Note: the PDK is modified. The flow below ran on ASAP7 with modified .lib files, in which the cells' delays, pin capacitances and power were randomly rescaled. The results are therefore not those of the original ASAP7. The other PDK files (.lef, .gds, wire RC) are unchanged.

### config.mk
export PLATFORM = asap7
export DESIGN_NAME = wb_ram_arbiter
export DESIGN_NICKNAME = d
export VERILOG_FILES = /design/src/rtl/wb_ram_arbiter.sv
export SDC_FILE = /design/constraint.sdc
export NUM_CORES = 1
export LEC_CHECK = 0
export BC_NLDM_LIB_FILES = /design/modified/asap7sc7p5t_AO_RVT_FF_nldm_211120.lib /design/modified/asap7sc7p5t_INVBUF_RVT_FF_nldm_220122.lib /design/modified/asap7sc7p5t_OA_RVT_FF_nldm_211120.lib /design/modified/asap7sc7p5t_SIMPLE_RVT_FF_nldm_211120.lib /design/modified/asap7sc7p5t_SEQ_RVT_FF_nldm_220123.lib
export BUFFER_PORTS_ARGS = -buffer_cell BUFx2_ASAP7_75t_R
export CAP_MARGIN = 20
export CORE_MARGIN = 2.5
export CORE_UTILIZATION = 34
export CORNER = BC
export DETAILED_ROUTE_END_ITERATION = 8
export GPL_TIMING_DRIVEN = 0
export HOLD_SLACK_MARGIN = 5.0
export PLACE_DENSITY = 0.88
export SLEW_MARGIN = 20
export SYNTH_ARGS = -nofsm -noshare
export SYNTH_HDL_FRONTEND = slang
export SYNTH_SLANG_ARGS = --single-unit
export TNS_END_PERCENT = 100
### constraint.sdc
# times in ps, capacitances in fF
create_clock -name clk_bus -period 480 [get_ports clk_bus]
set_input_delay 72 -clock clk_bus [delete_from_list [all_inputs] [get_ports clk_bus]]
set_output_delay 72 -clock clk_bus [all_outputs]
set_load 0.5 [all_outputs]
### src/rtl/wb_ram_arbiter.sv
// Two-master, one-slave pipelined Wishbone arbiter for the shared SRAM slave.
// Round-robin, cyc-locked grants; outstanding-transfer throttling; watchdog
// that converts a silent slave into a bus error for the current owner.
module wb_ram_arbiter #(
    parameter int ADDR_W  = 32,
    parameter int DATA_W  = 32,
    parameter int MAX_OUT = 4,
    parameter int TIMEOUT = 255
) (
    input  logic                    clk_bus,
    input  logic                    rst_bus,
    input  logic [1:0]              m_cyc_i,
    input  logic [1:0]              m_stb_i,
    input  logic [1:0]              m_we_i,
    input  logic [2*ADDR_W-1:0]     m_adr_i,
    input  logic [2*DATA_W-1:0]     m_dat_i,
    input  logic [2*(DATA_W/8)-1:0] m_sel_i,
    output logic [DATA_W-1:0]       m_dat_o,
    output logic [1:0]              m_ack_o,
    output logic [1:0]              m_err_o,
    output logic [1:0]              m_rty_o,
    output logic [1:0]              m_stall_o,
    output logic                    s_cyc_o,
    output logic                    s_stb_o,
    output logic                    s_we_o,
    output logic [ADDR_W-1:0]       s_adr_o,
    output logic [DATA_W-1:0]       s_dat_o,
    output logic [DATA_W/8-1:0]     s_sel_o,
    input  logic [DATA_W-1:0]       s_dat_i,
    input  logic                    s_ack_i,
    input  logic                    s_err_i,
    input  logic                    s_rty_i,
    input  logic                    s_stall_i,
    output logic [1:0]              grant_o
);

    localparam int SEL_W = DATA_W / 8;
    // Timer only has to count up to TIMEOUT-1 before the watchdog fires.
    localparam int TMR_W = (TIMEOUT < 2) ? 1 : $clog2(TIMEOUT);
    localparam int TO_M1 = (TIMEOUT > 0) ? TIMEOUT - 1 : 0;
    localparam logic [TMR_W-1:0] TMR_LAST  = TMR_W'(TO_M1);
    localparam logic [3:0]       MAX_OUT_C = 4'(MAX_OUT);

    typedef enum logic [1:0] {IDLE, OWN0, OWN1} state_t;

    state_t           state_q;
    logic             last_q;
    logic [3:0]       out_q;
    logic [TMR_W-1:0] timer_q;
    logic [1:0]       wd_err_q;

    logic own, g, cyc_g, stb_g, full, accept, resp, wd_fire;

    // Steer the owner onto the slave and route responses back to it only.
    always_comb begin
        own     = (state_q != IDLE);
        g       = (state_q == OWN1);
        cyc_g   = own & m_cyc_i[g];
        stb_g   = m_stb_i[g];
        full    = (out_q == MAX_OUT_C);

        s_cyc_o = cyc_g;
        s_stb_o = cyc_g & stb_g & ~full;
        s_we_o  = own & m_we_i[g];
        s_adr_o = '0;
        s_dat_o = '0;
        s_sel_o = '0;
        if (own) begin
            s_adr_o = g ? m_adr_i[ADDR_W +: ADDR_W] : m_adr_i[0 +: ADDR_W];
            s_dat_o = g ? m_dat_i[DATA_W +: DATA_W] : m_dat_i[0 +: DATA_W];
            s_sel_o = g ? m_sel_i[SEL_W +: SEL_W]   : m_sel_i[0 +: SEL_W];
        end

        accept  = s_stb_o & ~s_stall_i;
        // Responses with nothing outstanding are stale and must be swallowed.
        resp    = own & (out_q != 4'd0) & (s_ack_i | s_err_i | s_rty_i);
        wd_fire = (TIMEOUT != 0) & cyc_g & (out_q != 4'd0) & ~resp
                  & (timer_q == TMR_LAST);

        m_dat_o   = s_dat_i;
        m_ack_o   = 2'b00;
        m_err_o   = wd_err_q;
        m_rty_o   = 2'b00;
        m_stall_o = 2'b11;
        if (resp) begin
            m_ack_o[g] = s_ack_i;
            m_err_o[g] = m_err_o[g] | s_err_i;
            m_rty_o[g] = s_rty_i;
        end
        if (own) begin
            m_stall_o[g] = s_stall_i | full;
        end

        grant_o = {state_q == OWN1, state_q == OWN0};
    end

    // Ownership FSM, outstanding counter and watchdog timer.
    always_ff @(posedge clk_bus) begin
        if (rst_bus) begin
            state_q  <= IDLE;
            last_q   <= 1'b1;
            out_q    <= 4'd0;
            timer_q  <= '0;
            wd_err_q <= 2'b00;
        end else begin
            wd_err_q <= 2'b00;
            case (state_q)
                IDLE: begin
                    out_q   <= 4'd0;
                    timer_q <= '0;
                    if (m_cyc_i == 2'b11) begin
                        state_q <= last_q ? OWN0 : OWN1;
                    end else if (m_cyc_i[0]) begin
                        state_q <= OWN0;
                    end else if (m_cyc_i[1]) begin
                        state_q <= OWN1;
                    end
                end
                default: begin
                    if (!cyc_g) begin
                        // Owner released (or aborted): drop everything in flight.
                        state_q <= IDLE;
                        last_q  <= g;
                        out_q   <= 4'd0;
                        timer_q <= '0;
                    end else if (wd_fire) begin
                        wd_err_q <= g ? 2'b10 : 2'b01;
                        out_q    <= 4'd0;
                        timer_q  <= '0;
                    end else begin
                        case ({accept, resp})
                            2'b10:   out_q <= out_q + 4'd1;
                            2'b01:   out_q <= out_q - 4'd1;
                            default: ;
                        endcase
                        if ((out_q != 4'd0) && !resp) begin
                            timer_q <= timer_q + 1'b1;
                        end else begin
                            timer_q <= '0;
                        end
                    end
                end
            endcase
        end
    end

endmodule
### asap7_excerpts/config.mk
# Some lines of asap7/config.mk
# A value set with ?= is a default, which the design's own settings replace.
export DONT_USE_CELLS          = *x1p*_ASAP7* *xp*_ASAP7*
export DONT_USE_CELLS          += SDF* ICG*
export MIN_ROUTING_LAYER       ?= M2
export MIN_CLK_ROUTING_LAYER   ?= M4
export MAX_ROUTING_LAYER       ?= M7
### asap7_excerpts/tech.lef
# Some lines of asap7/lef/asap7_tech_1x_201209.lef
LAYER M1
  TYPE ROUTING ;
  DIRECTION VERTICAL ;
  PITCH 0.036 ;
  WIDTH 0.018 ;
END M1
LAYER M2
  TYPE ROUTING ;
  DIRECTION HORIZONTAL ;
  WIDTH 0.018 ;
  PITCH 0.045 0.036 ;
END M2
LAYER M3
  TYPE ROUTING ;
  DIRECTION VERTICAL ;
  PITCH 0.036 ;
  WIDTH 0.018 ;
END M3
LAYER M4
  TYPE ROUTING ;
  DIRECTION HORIZONTAL ;
  PITCH 0.048 ;
  WIDTH 0.024 ;
END M4
LAYER M5
  TYPE ROUTING ;
  DIRECTION VERTICAL ;
  PITCH 0.048 ;
  WIDTH 0.024 ;
END M5
LAYER M6
  TYPE ROUTING ;
  DIRECTION HORIZONTAL ;
  PITCH 0.064 ;
  WIDTH 0.032 ;
END M6
LAYER M7
  TYPE ROUTING ;
  DIRECTION VERTICAL ;
  PITCH 0.064 ;
  WIDTH 0.032 ;
  TYPE ROUTING ;
  DIRECTION VERTICAL ;
END M7
# Some lines of asap7/lef/asap7sc7p5t_28_R_1x_220121a.lef
SITE asap7sc7p5t
  CLASS CORE ;
  SIZE 0.054 BY 0.270 ;
END asap7sc7p5t
### asap7_excerpts/setRC.tcl
# Some lines of asap7/setRC.tcl
# Resistance in kohm and capacitance in fF, per um of wire. Final timing uses extracted values instead.
set_layer_rc -layer M2 -resistance 4.62311E-02 -capacitance 1.84542E-01
set_layer_rc -layer M3 -resistance 3.63251E-02 -capacitance 1.53955E-01
set_layer_rc -layer M4 -resistance 2.03083E-02 -capacitance 1.89434E-01
set_layer_rc -layer M5 -resistance 1.93005E-02 -capacitance 1.71593E-01
set_layer_rc -layer M6 -resistance 1.18619E-02 -capacitance 1.76146E-01
set_layer_rc -layer M7 -resistance 1.25311E-02 -capacitance 1.47030E-01
set_wire_rc -signal -resistance 3.23151E-02 -capacitance 1.73323E-01
set_wire_rc -clock -resistance 5.13971E-02 -capacitance 1.44549E-01
### asap7_excerpts/modified/cells.lib
/* Modified .lib (not the original ASAP7 values) */
/* An excerpt, not the whole library; the values are the modified ones that the flow read. Cells:
   for some kinds of gate, the type with the most total area after synthesis of run 1. It also
   covers part of the worst setup path after layout of run 1. Delay tables are given for some arcs
   of that path, cut to the rows and columns near its slews and loads. Of an arc's conditions, only
   those that set its delay on the path are kept. Further tables are examples, with their first few
   index points only. Units and nominal conditions, the same in each file, are given once.
   Everything else is left out. */
/* /design/modified/asap7sc7p5t_AO_RVT_FF_nldm_211120.lib (modified) */
library (asap7sc7p5t_AO_RVT_FF_nldm_211120) {
  delay_model : table_lookup;
  capacitive_load_unit (1,ff);
  leakage_power_unit : "1pW";
  time_unit : "1ps";
  voltage_unit : "1V";
  nom_voltage : 0.77;
  lu_table_template (delay_template_7x7_x1) {
    variable_1 : input_net_transition;
    variable_2 : total_output_net_capacitance;
  }
  power_lut_template (power_template_7x7_x1) {
    variable_1 : input_transition_time;
    variable_2 : total_output_net_capacitance;
  }
  cell (AO22x1_ASAP7_75t_R) {
    area : 0.13122;
    leakage_power () {
      value : 61.096;
    }
    pin (Y) {
      direction : output;
      function : "(A1 * A2) + (B1 * B2)";
      internal_power () {
        related_pin : "B2";
        when : "(!A1 * !A2 * B1)";
        rise_power (power_template_7x7_x1) {
          index_1 ("5, 10, 20");
          index_2 ("0.72, 1.44");
          values ( \
            "0.161027, 0.167611", \
            "0.155563, 0.161763", \
            "0.150723, 0.154869" \
          );
        }
      }
    }
    pin (A1) {
      direction : input;
      capacitance : 0.340399;
    }
    pin (A2) {
      direction : input;
      capacitance : 0.369896;
    }
    pin (B1) {
      direction : input;
      capacitance : 0.360379;
    }
    pin (B2) {
      direction : input;
      capacitance : 0.382226;
    }
  }
  cell (AOI21x1_ASAP7_75t_R) {
    area : 0.11664;
    pin (Y) {
      direction : output;
      function : "(!A1 * !B) + (!A2 * !B)";
      timing () {
        related_pin : "A2";
        timing_sense : negative_unate;
        timing_type : combinational;
        cell_fall (delay_template_7x7_x1) {
          index_1 ("20, 40, 80");
          index_2 ("2.88, 5.76, 11.52, 23.04");
          values ( \
            "17.0341, 24.662, 39.3727, 68.7537", \
            "20.5732, 29.2125, 44.3269, 74.011", \
            "25.5286, 35.851, 53.4755, 84.4669" \
          );
        }
      }
    }
    pin (A1) {
      direction : input;
      capacitance : 1.01663;
    }
    pin (A2) {
      direction : input;
      capacitance : 0.893611;
    }
    pin (B) {
      direction : input;
      capacitance : 1.01813;
    }
  }
}
/* /design/modified/asap7sc7p5t_INVBUF_RVT_FF_nldm_220122.lib (modified) */
library (asap7sc7p5t_INVBUF_RVT_FF_nldm_211120) {
  lu_table_template (delay_template_7x7_x1) {
    variable_1 : input_net_transition;
    variable_2 : total_output_net_capacitance;
  }
  power_lut_template (power_template_7x7_x1) {
    variable_1 : input_transition_time;
    variable_2 : total_output_net_capacitance;
  }
  cell (BUFx2_ASAP7_75t_R) {
    area : 0.0729;
    leakage_power () {
      value : 76.5412;
    }
    pin (Y) {
      direction : output;
      function : "A";
      internal_power () {
        related_pin : "A";
        rise_power (power_template_7x7_x1) {
          index_1 ("5, 10");
          index_2 ("1.44, 2.88, 5.76");
          values ( \
            "0.223054, 0.233233, 0.244037", \
            "0.216377, 0.225241, 0.235526" \
          );
        }
      }
    }
    pin (A) {
      direction : input;
      capacitance : 0.507797;
    }
  }
  cell (BUFx3_ASAP7_75t_R) {
    area : 0.08748;
    pin (Y) {
      direction : output;
      function : "A";
      timing () {
        related_pin : "A";
        timing_sense : positive_unate;
        timing_type : combinational;
        cell_rise (delay_template_7x7_x1) {
          index_1 ("10, 20");
          index_2 ("5.76, 11.52");
          values ( \
            "22.2571, 28.9441", \
            "25.6969, 32.3297" \
          );
        }
      }
    }
    pin (A) {
      direction : input;
      capacitance : 0.610291;
    }
  }
  cell (INVx1_ASAP7_75t_R) {
    area : 0.04374;
    leakage_power () {
      value : 24.136;
    }
    pin (Y) {
      direction : output;
      function : "!A";
      timing () {
        related_pin : "A";
        timing_sense : negative_unate;
        timing_type : combinational;
        cell_fall (delay_template_7x7_x1) {
          index_1 ("20, 40, 80, 160");
          index_2 ("0.72, 1.44, 2.88, 5.76");
          values ( \
            "12.6504, 17.2723, 24.4101, 36.1236", \
            "15.8967, 22.1284, 31.7803, 46.3248", \
            "19.7304, 28.0925, 40.8357, 60.5657", \
            "23.8745, 35.0283, 52.1269, 77.9343" \
          );
        }
      }
    }
    pin (A) {
      direction : input;
      capacitance : 0.60167;
    }
  }
}
/* /design/modified/asap7sc7p5t_OA_RVT_FF_nldm_211120.lib (modified) */
library (asap7sc7p5t_OA_RVT_FF_nldm_211120) {
  lu_table_template (delay_template_7x7_x1) {
    variable_1 : input_net_transition;
    variable_2 : total_output_net_capacitance;
  }
  cell (OA21x2_ASAP7_75t_R) {
    area : 0.10206;
    leakage_power () {
      value : 99.4501;
    }
    pin (Y) {
      direction : output;
      function : "(A1 * B) + (A2 * B)";
      timing () {
        related_pin : "A2";
        timing_sense : positive_unate;
        timing_type : combinational;
        cell_rise (delay_template_7x7_x1) {
          index_1 ("10, 20, 40, 80, 160");
          index_2 ("1.44, 2.88");
          values ( \
            "28.0415, 32.3324", \
            "32.6488, 36.9285", \
            "38.9521, 43.3436", \
            "47.3012, 51.7654", \
            "57.6687, 62.5278" \
          );
        }
      }
    }
    pin (A1) {
      direction : input;
      capacitance : 0.698743;
    }
    pin (A2) {
      direction : input;
      capacitance : 0.732794;
    }
    pin (B) {
      direction : input;
      capacitance : 0.719043;
    }
  }
}
/* /design/modified/asap7sc7p5t_SIMPLE_RVT_FF_nldm_211120.lib (modified) */
library (asap7sc7p5t_SIMPLE_RVT_FF_nldm_250407) {
  lu_table_template (delay_template_7x7) {
    variable_1 : input_net_transition;
    variable_2 : total_output_net_capacitance;
  }
  cell (AND2x2_ASAP7_75t_R) {
    area : 0.08748;
    cell_leakage_power : 85.9061;
    leakage_power () {
      value : 85.9061;
    }
    pin (Y) {
      direction : output;
      function : "(A * B)";
      timing () {
        related_pin : "A";
        timing_sense : positive_unate;
        timing_type : combinational;
        cell_rise (delay_template_7x7) {
          index_1 ("5, 10");
          index_2 ("1.44, 2.88");
          values ( \
            "24.9217, 29.189", \
            "26.5851, 30.8484" \
          );
        }
      }
    }
    pin (A) {
      direction : input;
      capacitance : 0.650356;
    }
    pin (B) {
      direction : input;
      capacitance : 0.663563;
    }
  }
  cell (FAx1_ASAP7_75t_R) {
    area : 0.20412;
    cell_leakage_power : 98.8924;
    leakage_power () {
      value : 98.8924;
    }
    pin (CON) {
      direction : output;
      function : "(!A * !B) + (!A * !CI) + (!B * !CI)";
      timing () {
        related_pin : "CI";
        timing_sense : negative_unate;
        timing_type : combinational;
        when : "(!A * B)";
        cell_rise (delay_template_7x7) {
          index_1 ("40, 80, 160");
          index_2 ("0.72, 1.44, 2.88");
          values ( \
            "30.1793, 36.3756, 46.9702", \
            "39.1023, 47.2285, 60.9408", \
            "51.7853, 62.1451, 79.8665" \
          );
        }
      }
    }
    pin (SN) {
      direction : output;
      function : "(A * B * !CI) + (A * !B * CI) + (!A * B * CI) + (!A * !B * !CI)";
    }
    pin (A) {
      direction : input;
      capacitance : 1.96155;
    }
    pin (B) {
      direction : input;
      capacitance : 2.1523;
    }
    pin (CI) {
      direction : input;
      capacitance : 1.58524;
    }
  }
  cell (NAND2x1_ASAP7_75t_R) {
    area : 0.08748;
    cell_leakage_power : 44.5439;
    leakage_power () {
      value : 44.5439;
    }
    pin (Y) {
      direction : output;
      function : "(!A) + (!B)";
    }
    pin (A) {
      direction : input;
      capacitance : 0.917133;
    }
    pin (B) {
      direction : input;
      capacitance : 0.918467;
    }
  }
  cell (NAND3x1_ASAP7_75t_R) {
    area : 0.16038;
    pin (Y) {
      direction : output;
      function : "(!A) + (!B) + (!C)";
      timing () {
        related_pin : "B";
        timing_sense : negative_unate;
        timing_type : combinational;
        cell_rise (delay_template_7x7) {
          index_1 ("20, 40, 80, 160");
          index_2 ("1.44, 2.88");
          values ( \
            "24.631, 30.7259", \
            "32.5941, 40.2774", \
            "44.3217, 54.4531", \
            "62.3015, 75.2712" \
          );
        }
      }
    }
    pin (A) {
      direction : input;
      capacitance : 1.20758;
    }
    pin (B) {
      direction : input;
      capacitance : 1.17467;
    }
    pin (C) {
      direction : input;
      capacitance : 1.1334;
    }
  }
  cell (NOR3x1_ASAP7_75t_R) {
    area : 0.16038;
    cell_leakage_power : 48.9716;
    leakage_power () {
      value : 48.9716;
    }
    pin (Y) {
      direction : output;
      function : "(!A * !B * !C)";
      timing () {
        related_pin : "A";
        timing_sense : negative_unate;
        timing_type : combinational;
        cell_rise (delay_template_7x7) {
          index_1 ("5, 10");
          index_2 ("0.72, 1.44");
          values ( \
            "6.74557, 8.821", \
            "8.11559, 10.2188" \
          );
        }
      }
    }
    pin (A) {
      direction : input;
      capacitance : 1.44958;
    }
    pin (B) {
      direction : input;
      capacitance : 1.41045;
    }
    pin (C) {
      direction : input;
      capacitance : 1.37077;
    }
  }
  cell (OR3x1_ASAP7_75t_R) {
    area : 0.08748;
    cell_leakage_power : 74.2628;
    leakage_power () {
      value : 74.2628;
    }
    pin (Y) {
      direction : output;
      function : "(A) + (B) + (C)";
    }
    pin (A) {
      direction : input;
      capacitance : 0.77136;
    }
    pin (B) {
      direction : input;
      capacitance : 0.723561;
    }
    pin (C) {
      direction : input;
      capacitance : 0.762596;
    }
  }
  cell (OR4x1_ASAP7_75t_R) {
    area : 0.10206;
    pin (Y) {
      direction : output;
      function : "(A) + (B) + (C) + (D)";
      timing () {
        related_pin : "A";
        timing_sense : positive_unate;
        timing_type : combinational;
        cell_fall (delay_template_7x7) {
          index_1 ("10, 20, 40, 80");
          index_2 ("0.72, 1.44, 2.88");
          values ( \
            "27.2989, 30.7535, 36.3919", \
            "30.5446, 33.9823, 39.615", \
            "36.3974, 39.9564, 45.6904", \
            "45.1867, 48.7174, 54.4336" \
          );
        }
      }
    }
    pin (A) {
      direction : input;
      capacitance : 0.775177;
    }
    pin (B) {
      direction : input;
      capacitance : 0.724101;
    }
    pin (C) {
      direction : input;
      capacitance : 0.722554;
    }
    pin (D) {
      direction : input;
      capacitance : 0.743923;
    }
  }
  cell (XOR2x2_ASAP7_75t_R) {
    area : 0.16038;
    cell_leakage_power : 152.988;
    leakage_power () {
      value : 152.988;
    }
    pin (Y) {
      direction : output;
      function : "(A * !B) + (!A * B)";
      timing () {
        related_pin : "A";
        timing_sense : non_unate;
        timing_type : combinational;
        cell_rise (delay_template_7x7) {
          index_1 ("5, 10");
          index_2 ("1.44, 2.88");
          values ( \
            "34.2675, 38.1026", \
            "36.4442, 40.2855" \
          );
        }
      }
    }
    pin (A) {
      direction : input;
      capacitance : 0.955993;
    }
    pin (B) {
      direction : input;
      capacitance : 1.03847;
    }
  }
}
/* /design/modified/asap7sc7p5t_SEQ_RVT_FF_nldm_220123.lib (modified) */
library (asap7sc7p5t_SEQ_RVT_FF_nldm_220123) {
  lu_table_template (delay_template_7x7) {
    variable_1 : input_net_transition;
    variable_2 : total_output_net_capacitance;
  }
  power_lut_template (passive_power_template_7x1) {
    variable_1 : input_transition_time;
  }
  cell (DFFHQNx1_ASAP7_75t_R) {
    area : 0.2916;
    leakage_power () {
      value : 93.4328;
    }
    pin (QN) {
      direction : output;
      function : "IQN";
      timing () {
        related_pin : "CLK";
        timing_sense : non_unate;
        timing_type : rising_edge;
        cell_fall (delay_template_7x7) {
          index_1 ("20, 40");
          index_2 ("2.88, 5.76, 11.52");
          values ( \
            "76.4942, 91.2936, 115.998", \
            "83.0404, 97.8395, 122.527" \
          );
        }
      }
    }
    pin (CLK) {
      direction : input;
      capacitance : 0.50113;
      internal_power () {
        when : "(!D * !QN)";
        fall_power (passive_power_template_7x1) {
          index_1 ("5, 10");
          values ( \
            "0.868626, 0.861615" \
          );
        }
      }
    }
    pin (D) {
      direction : input;
      capacitance : 0.596496;
    }
    ff (IQN,IQNN) {
      clocked_on : "CLK";
      next_state : "!D";
    }
  }
}
# results with the modified .lib
# ---- Cells and area after synthesis of run 1, for the excerpt's cell types
# lib_cell n area_um2
set synth_cells_by_type {}
lappend synth_cells_by_type {AO22x1 69 9.054}
lappend synth_cells_by_type {DFFHQNx1 17 4.957}
lappend synth_cells_by_type {BUFx2 49 3.572}
lappend synth_cells_by_type {AND2x2 16 1.400}
lappend synth_cells_by_type {OA21x2 9 0.919}
lappend synth_cells_by_type {NOR3x1 4 0.642}
lappend synth_cells_by_type {NAND2x1 7 0.612}
lappend synth_cells_by_type {OR3x1 7 0.612}
lappend synth_cells_by_type {INVx1 13 0.569}
lappend synth_cells_by_type {AOI21x1 3 0.350}
lappend synth_cells_by_type {XOR2x2 2 0.321}
lappend synth_cells_by_type {BUFx3 3 0.262}
lappend synth_cells_by_type {FAx1 1 0.204}
lappend synth_cells_by_type {NAND3x1 1 0.160}
lappend synth_cells_by_type {OR4x1 1 0.102}
lappend synth_cells_by_type {{other types (16)} 42 4.403}
lappend synth_cells_by_type {{all cells} 244 28.139}

# ---- Cell delays on the worst setup path of the routed design of run 1
# Loads are pin plus wire capacitance. Wire resistance can move a delay away from a plain table lookup.
dict set report layout_path_start {
  kind {register to register}
  launch_clock_arrival_ps 40.8
}
# lib_cell arc edge_in_out wire_delay_in_ps input_transition_ps load_fF arc_delay_ps
set layout_arcs {}
lappend layout_arcs {DFFHQNx1 {CLK -> QN} {rise -> fall} 0.0 26.8 4.73 88.0}
lappend layout_arcs {NAND3x1 {B -> Y} {fall -> rise} 0.5 59.0 1.72 39.8}
lappend layout_arcs {OA21x2 {A2 -> Y} {rise -> rise} 0.1 41.5 0.71 37.0}
lappend layout_arcs {BUFx3 {A -> Y} {rise -> rise} 0.1 12.4 7.60 25.0}
lappend layout_arcs {AOI21x1 {A2 -> Y} {rise -> fall} 0.5 23.7 6.31 26.7}
lappend layout_arcs {FAx1 {CI -> CON} {fall -> rise} 0.4 44.9 0.76 31.6}
lappend layout_arcs {INVx1 {A -> Y} {rise -> fall} 0.1 43.8 2.22 28.0}
lappend layout_arcs {OR4x1 {A -> Y} {fall -> fall} 0.1 36.0 1.16 37.3}
lappend layout_arcs {AOI21x1 {B -> Y} {fall -> rise} 0.1 15.1 2.36 19.0}
lappend layout_arcs {OA21x2 {A2 -> Y} {rise -> rise} 0.3 26.2 0.83 32.8}
lappend layout_arcs {OA21x2 {A1 -> Y} {rise -> rise} 0.1 12.1 0.65 27.8}
dict set report layout_path_end {
  t_arrival_ps 436.0
  required_ps 510.9
  slack_ps 74.9
}

# results with the modified .lib
==> results.yml, run 1 <==
yosys:
  synth_top_flop_cell: "DFFHQNx1"
  yosysSeqAreaShare: 0.176
  synth_top_area_frac: 0.322
  synth_area_leader_cell: "AO22x1"
  synth.avg_cell_area_um2: 0.115
  synth_cell_types: 31
  syn_area_um2: 28.1
  ys_seq_elements: 17
  synth_nets: 425
  synth_most_common_cell: "AO22x1"
  ys_top_cells_by_count: "AO22x1 (69), BUFx2 (49), DFFHQNx1 (17), AND2x2 (16), INVx1 (13)"
  synthArstFlopShare: 0
  synth_area_leaders: "AO22x1 (32%), DFFHQNx1 (18%), BUFx2 (13%)"
  yosysWarnings: 1
  syn_inst: 244
grt:
  grt_max_degree: 11
  grt_pass1_wl_mm: 2.34
  grt_overflow: 0
  grt_pass1_vias: 3502
  grt_use_total: 0.0976
sta:
  rsz0062_at_grt: "no"
  finalSetupViolCount: 0
  worstMarginPinSlew_ps: 63.7
  worst_clock_skew_ps: 3.34
  fmax_mhz: 2470
  finalSetupTns_ps: 0
  max-slew-margin-rel: 0.801
  slew_violations: 0
  fin_crit_ps: 405
  period_share: 0.844
  hold_violations: 0
clocking:
  cts_buffer_depth: 2
  htreeDepth: 1
  cts_root_buffer: "BUFx2"
  cts_tree: "done"
  numCtsBuffers: 3
  path_clk_slew_ps: 27
  cts_setup_buffers: 0
  cts_resized: 0
  holdBufCountCts: 0
  cts_sinks: 17
  clk_latency_ps: 41
route:
  drc: 0
  vias: 3646
  wl_m3_um: 570
  wl_m2_um: 426
  vias_per_cell: 6.37
  drtIter0Drc: 78
  wl_mm: 1.74
  wl_m4_um: 432
  routedWlPerCell_um: 3.05
  dr.pass1.iters: 2
  ant_nets: 0
finish:
  drive_gt1_frac: 0.709
  nNetsFinal: 690
  nFillCells: 432
  area_growth_pct: 75.0
  num_antenna_cells: 0
  instances_no_fill: 572
worst_setup_path:
  crit_start: "out_q[1]"
  cp_max_fo: 8
  start_kind: "register"
  critical_path_class: "reg2reg"
  worst_path_most_repeated_cell: "OA21x2"
  cp-end-kind: "register"
  r2r-end: "out_q[2]"
  reg2reg_from: "out_q[1]"
  required_ps: 511
  cp_slowest_cell: "DFFHQNx1"
  crit_path_end: "out_q[2]"
  arrival_ps: 436
  r2r_slack_ps: 75
  slowest_delay_ps: 88
  r2r_cells: 10
  crit_chain: "NAND3x1 > OA21x2 > BUFx3 > AOI21x1 > FAx1 > INVx1 > OR4x1 > AOI21x1 > OA21x2 > OA21x2"
pwr:
  ir_drop_mv: 1.62
  clock_power_share: 0.142
  p_int_mw: 0.140
  p_seq_frac: 0.341
  power_switching_mw: 0.0487
  p_per_area_nw_per_um2: 3840
  power.share.combinational: 0.516
  switching_share: 0.258
  p_leak_nw: 24.9
placed_design:
  portBuffers: 260
  dpl.cell_count: 568
  gp_routability_congestion: 0.568
  dp_hpwl_mm: 1.63
run_status:
  status: "finished clean"
die:
  die_area_um2: 199
  num_io_pins: 293
  die_h_um: 14.1
  fp.dieW_um: 14.1
  initial_core_util: 0.361
  fp-row-count: 32
  core_area_um2: 77.9
min_path:
  hold_class: "in2reg"
flow_run:
  drv_cap: 0
==> state kept, by name, indices dropped and copies added (netlist names) <==
name / count
state_q: 2
out_q: 4
last_q: 1
timer_q: 8
wd_err_q: 2
==> cells in the final DEF, fill, tap and decap left out, types with 6 or more instances in the layout <==
cell / n
AND2x2: 16
AND3x1: 10
AO22x1: 69
BUFx2: 313
DFFHQNx1: 17
INVx1: 13
NAND2x1: 7
OA21x2: 9
OR2x2: 6
OR3x1: 7
==> per-stage QoR <==
stage	area, um^2	power [mW]	util	hold WS, ps	setup WS, ps
global placement	49.0	0.165	0.628	79.2	74.9
CTS	49.3	0.191	0.632	38.6	77.8
finish	49.3	0.189	0.632	39.1	74.9
floorplan	28.1	0.108	-	71.3	91.8
detailed placement	49.0	0.166	0.628	80.1	71.7
global route	49.3	0.197	0.632	38.0	63.6
==> cell type report <==
class | instances | area [um^2] | share of cell area
plain buffers | 54 | 4.13 | 0.0838
clock buffers | 4 | 0.292 | 0.00592
inverters | 15 | 0.685 | 0.0139
multi-input cells | 158 | 18.4 | 0.373
flip-flops and latches | 17 | 4.96 | 0.101
well taps | 64 | 1.87 | 0.0379
repair buffers | 260 | 19.0 | 0.385
==> worst min-delay path by stage <==
| stage | cells after the start | slack [ps] | endpoint | start |
|---|---|---|---|---|
| finish | 2 | 39 | last_q | rst_bus |
| global route | 2 | 38 | last_q | rst_bus |
| CTS | 2 | 39 | last_q | rst_bus |
| detailed placement | 2 | 80 | timer_q[6] | timer_q[6] |
| global placement | 2 | 79 | timer_q[6] | timer_q[6] |
| floorplan | 1 | 71 | last_q | rst_bus |
==> kinds of logic after synthesis <==
| logic type | count (synthesis) | synth area share |
|---|---|---|
| buffers and inverters | 69 | 0.171 |
| xor gates and xnor gates | 2 | 0.0114 |
| DFF | 17 | 0.176 |
| and+or+nand+nor | 64 | 0.227 |
| AOI/OAI and AO/OA | 91 | 0.407 |
| adders and majority gates | 1 | 0.00725 |
==> worst max-delay path: cells and delay by family, from the launching register on <==
family          cells  cell delay [ps]
fa+ha+maj           1               32
buf+inv             2               53
compound gates      5              143
simple gates        2               77
flops               1               88
==> routing by layer <==
layer / vias to the layer above / track usage
M1: 1398 / -
M2: 1656 / 0.145
M3: 398 / 0.147
M4: 192 / 0.116
M5: 2 / 0.0895
M6: 0 / 0
M7: - / 0
==> power by group through the flow <==
stage	sequential, mW	clock (mW)	combinational (mW)
after detailed placement	0.0672	0	0.0989
after floorplan	0.0671	0	0.0412
after global routing	0.0646	0.0285	0.103
after global placement	0.0672	0	0.0978
final	0.0646	0.0269	0.0977
after CTS	0.0646	0.0274	0.0990
No activity file was read; power rests on OpenSTA's default activity.
==> run 2: changes to the inputs <==
--- a/config.mk
+++ b/config.mk
@@ -9,12 +9,12 @@
 export BUFFER_PORTS_ARGS = -buffer_cell BUFx2_ASAP7_75t_R
 export CAP_MARGIN = 20
 export CORE_MARGIN = 2.5
-export CORE_UTILIZATION = 34
+export CORE_UTILIZATION = 31
 export CORNER = BC
 export DETAILED_ROUTE_END_ITERATION = 8
 export GPL_TIMING_DRIVEN = 0
 export HOLD_SLACK_MARGIN = 5.0
-export PLACE_DENSITY = 0.88
+export PLACE_DENSITY = 0.84
 export SLEW_MARGIN = 20
 export SYNTH_ARGS = -nofsm -noshare
 export SYNTH_HDL_FRONTEND = slang
==> constraint.sdc (replaced) <==
# times in ps, capacitances in fF
create_clock -name clk_bus -period 350 [get_ports clk_bus]
set_input_delay 52.5 -clock clk_bus [delete_from_list [all_inputs] [get_ports clk_bus]]
set_output_delay 52.5 -clock clk_bus [all_outputs]
set_load 0.5 [all_outputs]
# results with the modified .lib
==> results.yml, run 2 (same netlist as run 1, synthesis figures left out) <==
clocking:
  cts_root_buffer: "BUFx2"
  cts_sinks: 17
  cts_tree: "done"
  clk_latency_ps: 41
  cts_buffer_depth: 2
  holdBufCountCts: 0
  numCtsBuffers: 3
  path_clk_slew_ps: 26
  htreeDepth: 1
route:
  wl_m4_um: 434
  wl_m2_um: 412
  wl_mm: 1.74
  vias_per_cell: 6.32
  dr.pass1.iters: 3
  drc: 0
  wl_m3_um: 581
  routedWlPerCell_um: 2.92
  drtIter0Drc: 33
  vias: 3756
  ant_nets: 0
worst_setup_path:
  crit_chain: "BUFx3 > AND4x2 > OR3x2 > AOI21x1 > FAx1 > INVx1 > OR4x1 > AOI21x1 > OA21x2 > OA21x2"
  cp-end-kind: "register"
  required_ps: 382
  start_kind: "register"
  cp_max_fo: 3
  r2r_cells: 10
  r2r_slack_ps: -12
  reg2reg_from: "out_q[1]"
  slowest_delay_ps: 78
  critical_path_class: "reg2reg"
  r2r-end: "out_q[2]"
  crit_path_end: "out_q[2]"
  cp_slowest_cell: "DFFHQNx1"
  arrival_ps: 394
  crit_start: "out_q[1]"
finish:
  fin_util: 0.591
  finalInstanceArea_um2: 51.2
  num_antenna_cells: 0
  area_growth_pct: 82.1
  largest_reg_flops: 8
  top_register: "timer_q"
  drive_gt1_frac: 0.724
  nFillCells: 470
  final_common_cell: "BUFx2"
  nNetsFinal: 708
  reg_top3: "timer_q (8), out_q (4)"
  final_cell_mix: "BUFx2 (311), AO22x1 (69), BUFx3 (20), DFFHQNx1 (16), AND2x2 (15)"
sta:
  rsz0062_at_grt: "yes"
  finalSetupViolCount: 1
  hold_violations: 0
  slew_violations: 0
  worst_clock_skew_ps: 3.14
  max-slew-margin-rel: 0.809
  setup_slack_ps: -11.9
  worstMarginPinSlew_ps: 61.2
  period_share: 1.03
  fmax_mhz: 2760
  fin_crit_ps: 362
pwr:
  p_leak_nw: 27.3
  p_per_area_nw_per_um2: 5140
  ir_drop_mv: 1.87
grt:
  grt_overflow: 0
  grt_pass1_wl_mm: 2.36
  grt_pass1_vias: 3730
  grt_max_degree: 11
  grt_use_total: 0.0922
min_path:
  hold_class: "in2reg"
  worstHoldStart: "rst_bus"
placed_design:
  gp_routability_congestion: 0.544
  dp_hpwl_mm: 1.60
  place_ws_ps: -54.3
  portBuffers: 260
  dpl_cell_area_um2: 49.1
die:
  core_area_um2: 86.8
  die_area_um2: 211
  fp.dieW_um: 14.5
  initial_core_util: 0.324
  num_io_pins: 293
  die_h_um: 14.5
  fp-row-count: 34
flow_run:
  drv_cap: 0
run_status:
  violations: "negative setup slack"
  status: "finished, violations left"
## run 2: cell types whose count changed in the layout (fill, tap and decap cells not counted), sizes merged
cell and change:
BUF +18
## run 2: timing repair
item,in CTS,in global routing
resized for setup,5,4
setup endpoints to repair,7,64
pin swaps,10,9
gates cloned,0,0
hold endpoints to repair,0,0
setup buffers,17,1
## run 2: worst min-delay path by stage
stage,cells past startpoint,endpoint
global placement,2,last_q
floorplan,1,last_q
detailed placement,2,last_q
CTS,2,last_q
global route,2,last_q
finish,2,last_q
## run 2: metal layers
| layer | up-vias | track usage |
|---|---|---|
| M1 | 1434 | - |
| M2 | 1735 | 0.129 |
| M7 | - | 0 |
| M6 | 0 | 0 |
| M3 | 404 | 0.141 |
| M5 | 4 | 0.0832 |
| M4 | 179 | 0.117 |
## run 2: power breakdown
part | total, mW | switching, mW | leakage, nW | internal [mW]
logic | 0.138 | 0.0446 | 25.4 | 0.0931
clock network | 0.0370 | 0.0219 | 0.153 | 0.0151
registers | 0.0886 | 0.000743 | 1.74 | 0.0878
total | 0.263 | 0.0672 | 27.3 | 0.196
## run 2: critical path: cells and delay by family (launching register included)
| family | cells | cell delay, ps |
|---|---|---|
| AND/OR/NAND/NOR | 3 | 105 |
| AO/OA/AOI/OAI | 4 | 90 |
| flip-flops | 1 | 78 |
| buffers and inverters | 2 | 54 |
| adder cells (fa/ha/maj) | 1 | 23 |
## run 2: stage by stage
stage	power, mW	TNS [ps]	hold WS (ps)	std cells
2_1_floorplan	0.149	-36.0	51.8	244
3_3_place_gp	0.225	-49.8	68.3	572
3_5_place_dp	0.227	-54.3	69.2	572
4_1_cts	0.265	-10.5	19.2	593
5_1_grt	0.274	-33.8	18.6	594
6_report	0.263	-11.9	19.7	594
## run 2: final cells by class
class,instances,area [um^2],area share
buffer,54,4.27,0.0834
timing repair buffer,278,20.6,0.402
clock buffer,4,0.292,0.00569
multi-input combinational,158,18.4,0.360
sequential,17,4.97,0.0970
inverter,15,0.700,0.0137
tap,68,1.98,0.0387
==> run 3: changes to the inputs <==
--- a/config.mk
+++ b/config.mk
@@ -14,6 +14,7 @@
 export DETAILED_ROUTE_END_ITERATION = 8
 export GPL_TIMING_DRIVEN = 0
 export HOLD_SLACK_MARGIN = 5.0
+export MAX_ROUTING_LAYER = M5
 export PLACE_DENSITY = 0.84
 export SLEW_MARGIN = 20
 export SYNTH_ARGS = -nofsm -noshare
# results with the modified .lib
==> results.yml, run 3 (same netlist as run 1, synthesis figures left out) <==
finish:
  drive_gt1_frac: 0.724
  num_antenna_cells: 0
  top_register: "timer_q"
  nNetsFinal: 708
  multi_input_area_um2: 18.4
  area_growth_pct: 82.1
  final_cell_mix: "BUFx2 (311), AO22x1 (69), BUFx3 (20), DFFHQNx1 (16), AND2x2 (15)"
  reg_top3: "timer_q (8), out_q (4)"
  largest_reg_flops: 8
  ff_latch_area_um2: 4.97
  final_common_cell: "BUFx2"
  nFillCells: 470
pwr:
  switching_share: 0.256
  clock_power_share: 0.140
  p_per_area_nw_per_um2: 5140
  ir_drop_mv: 1.87
  p_int_mw: 0.196
  power_switching_mw: 0.0674
  p_seq_frac: 0.336
  p_leak_nw: 27.3
  power.share.combinational: 0.524
die:
  die_h_um: 14.5
  core_area_um2: 86.8
  fp-row-count: 34
  fp.dieW_um: 14.5
  initial_core_util: 0.324
  die_area_um2: 211
  num_io_pins: 293
worst_setup_path:
  r2r_cells: 10
  crit_path_end: "out_q[2]"
  r2r_slack_ps: -10
  crit_start: "out_q[1]"
  r2r-end: "out_q[2]"
  start_kind: "register"
  slowest_delay_ps: 78
  arrival_ps: 392
  crit_chain: "BUFx3 > AND4x2 > OR3x2 > AOI21x1 > FAx1 > INVx1 > OR4x1 > AOI21x1 > OA21x2 > OA21x2"
  cp_max_fo: 3
  required_ps: 382
  cp_slowest_cell: "DFFHQNx1"
  cp-end-kind: "register"
  critical_path_class: "reg2reg"
  reg2reg_from: "out_q[1]"
route:
  ant_nets: 0
  wl_mm: 1.75
  routedWlPerCell_um: 2.94
  dr.pass1.iters: 2
  vias: 3779
  drc: 0
  drtIter0Drc: 47
  vias_per_cell: 6.36
grt:
  grt_use_total: 0.120
  use_m4: 0.0825
  top_usage_layer: "M3"
  grt_util_m3: 0.159
  grt_overflow: 0
  m2_usage: 0.159
  grt_pass1_wl_mm: 2.36
  grt_pass1_vias: 3694
  grt_max_degree: 11
sta:
  fmax_mhz: 2780
  slew_violations: 0
  period_share: 1.03
  fin_crit_ps: 360
  finalSetupViolCount: 1
  worstMarginPinSlew_ps: 61.1
  hold_slack_ps: 19.8
  max-slew-margin-rel: 0.809
  rsz0062_at_grt: "yes"
  finalSetupTns_ps: -10.1
  setup_slack_ps: -10.1
  worst_clock_skew_ps: 3.26
  hold_violations: 0
clocking:
  holdBufCountCts: 0
  cts_root_buffer: "BUFx2"
  clk_latency_ps: 41
  htreeDepth: 1
  cts_buffer_depth: 2
  cts_tree: "done"
  numCtsBuffers: 3
  path_clk_slew_ps: 26
  cts_sinks: 17
run_status:
  status: "finished, violations left"
  violations: "negative setup slack"
min_path:
  worstHoldStart: "rst_bus"
  hold_class: "in2reg"
  hold_depth: 2
placed_design:
  portBuffers: 260
  dp_hpwl_mm: 1.60
  gp_routability_congestion: 0.610
flow_run:
  drv_cap: 0
-- run 3: cell counts in the layout (fill, tap and decap cells not counted) --
Identical to the previous run, type by type.
-- run 3: worst min-delay path by stage --
| stage | endpoint | slack [ps] |
|---|---|---|
| floorplan | last_q | 52 |
| global placement | last_q | 68 |
| detailed placement | last_q | 69 |
| CTS | last_q | 19 |
| global route | last_q | 19 |
| finish | last_q | 20 |
-- run 3: area by class of cell --
cell class | count | share of cell area
inverters | 15 | 0.0137
flip-flops and latches | 17 | 0.0970
multi-input cells | 158 | 0.360
well taps | 68 | 0.0387
plain buffers | 54 | 0.0834
repair buffers | 278 | 0.402
clock buffers | 4 | 0.00569
-- run 3: metrics by stage --
step / power, mW / worst slack (ps) / instance area, um^2 / utilization / instances
floorplan: 0.149 / -36.0 / 28.1 / - / 244
global placement: 0.225 / -49.9 / 49.1 / 0.566 / 572
detailed placement: 0.227 / -54.3 / 49.1 / 0.566 / 572
CTS: 0.265 / -10.6 / 51.0 / 0.588 / 593
global route: 0.274 / -20.2 / 51.2 / 0.591 / 594
finish: 0.263 / -10.1 / 51.2 / 0.591 / 594
-- run 3: timing repair --
item | 4_1_cts | 5_1_grt
gates cloned | 0 | 0
setup endpoints to repair | 8 | 59
setup buffers | 17 | 1
pin swaps | 10 | 9
gates resized for setup | 5 | 4
-- run 3: power by group through the flow --
stage	logic, mW	registers, mW	clock network, mW
2_1_floorplan	0.0565	0.0921	0
3_5_place_dp	0.135	0.0921	0
3_3_place_gp	0.133	0.0921	0
6_report	0.138	0.0886	0.0369
4_1_cts	0.139	0.0886	0.0376
5_1_grt	0.146	0.0887	0.0396
-- run 3: per-layer routing --
| metal | share of wire | routed length (um) |
|---|---|---|
| M2 | 0.29 | 510 |
| M3 | 0.37 | 653 |
| M4 | 0.19 | 339 |
| M5 | 0.14 | 242 |
| M6 | 0 | 0 |
| M7 | 0 | 0 |
-- run 3: critical path: cells and delay by family, from the launching register on --
kind / cells / cell delay (ps)
compound gates: 4 / 90
fa+ha+maj: 1 / 23
buf+inv: 2 / 53
flops: 1 / 78
simple gates: 3 / 105
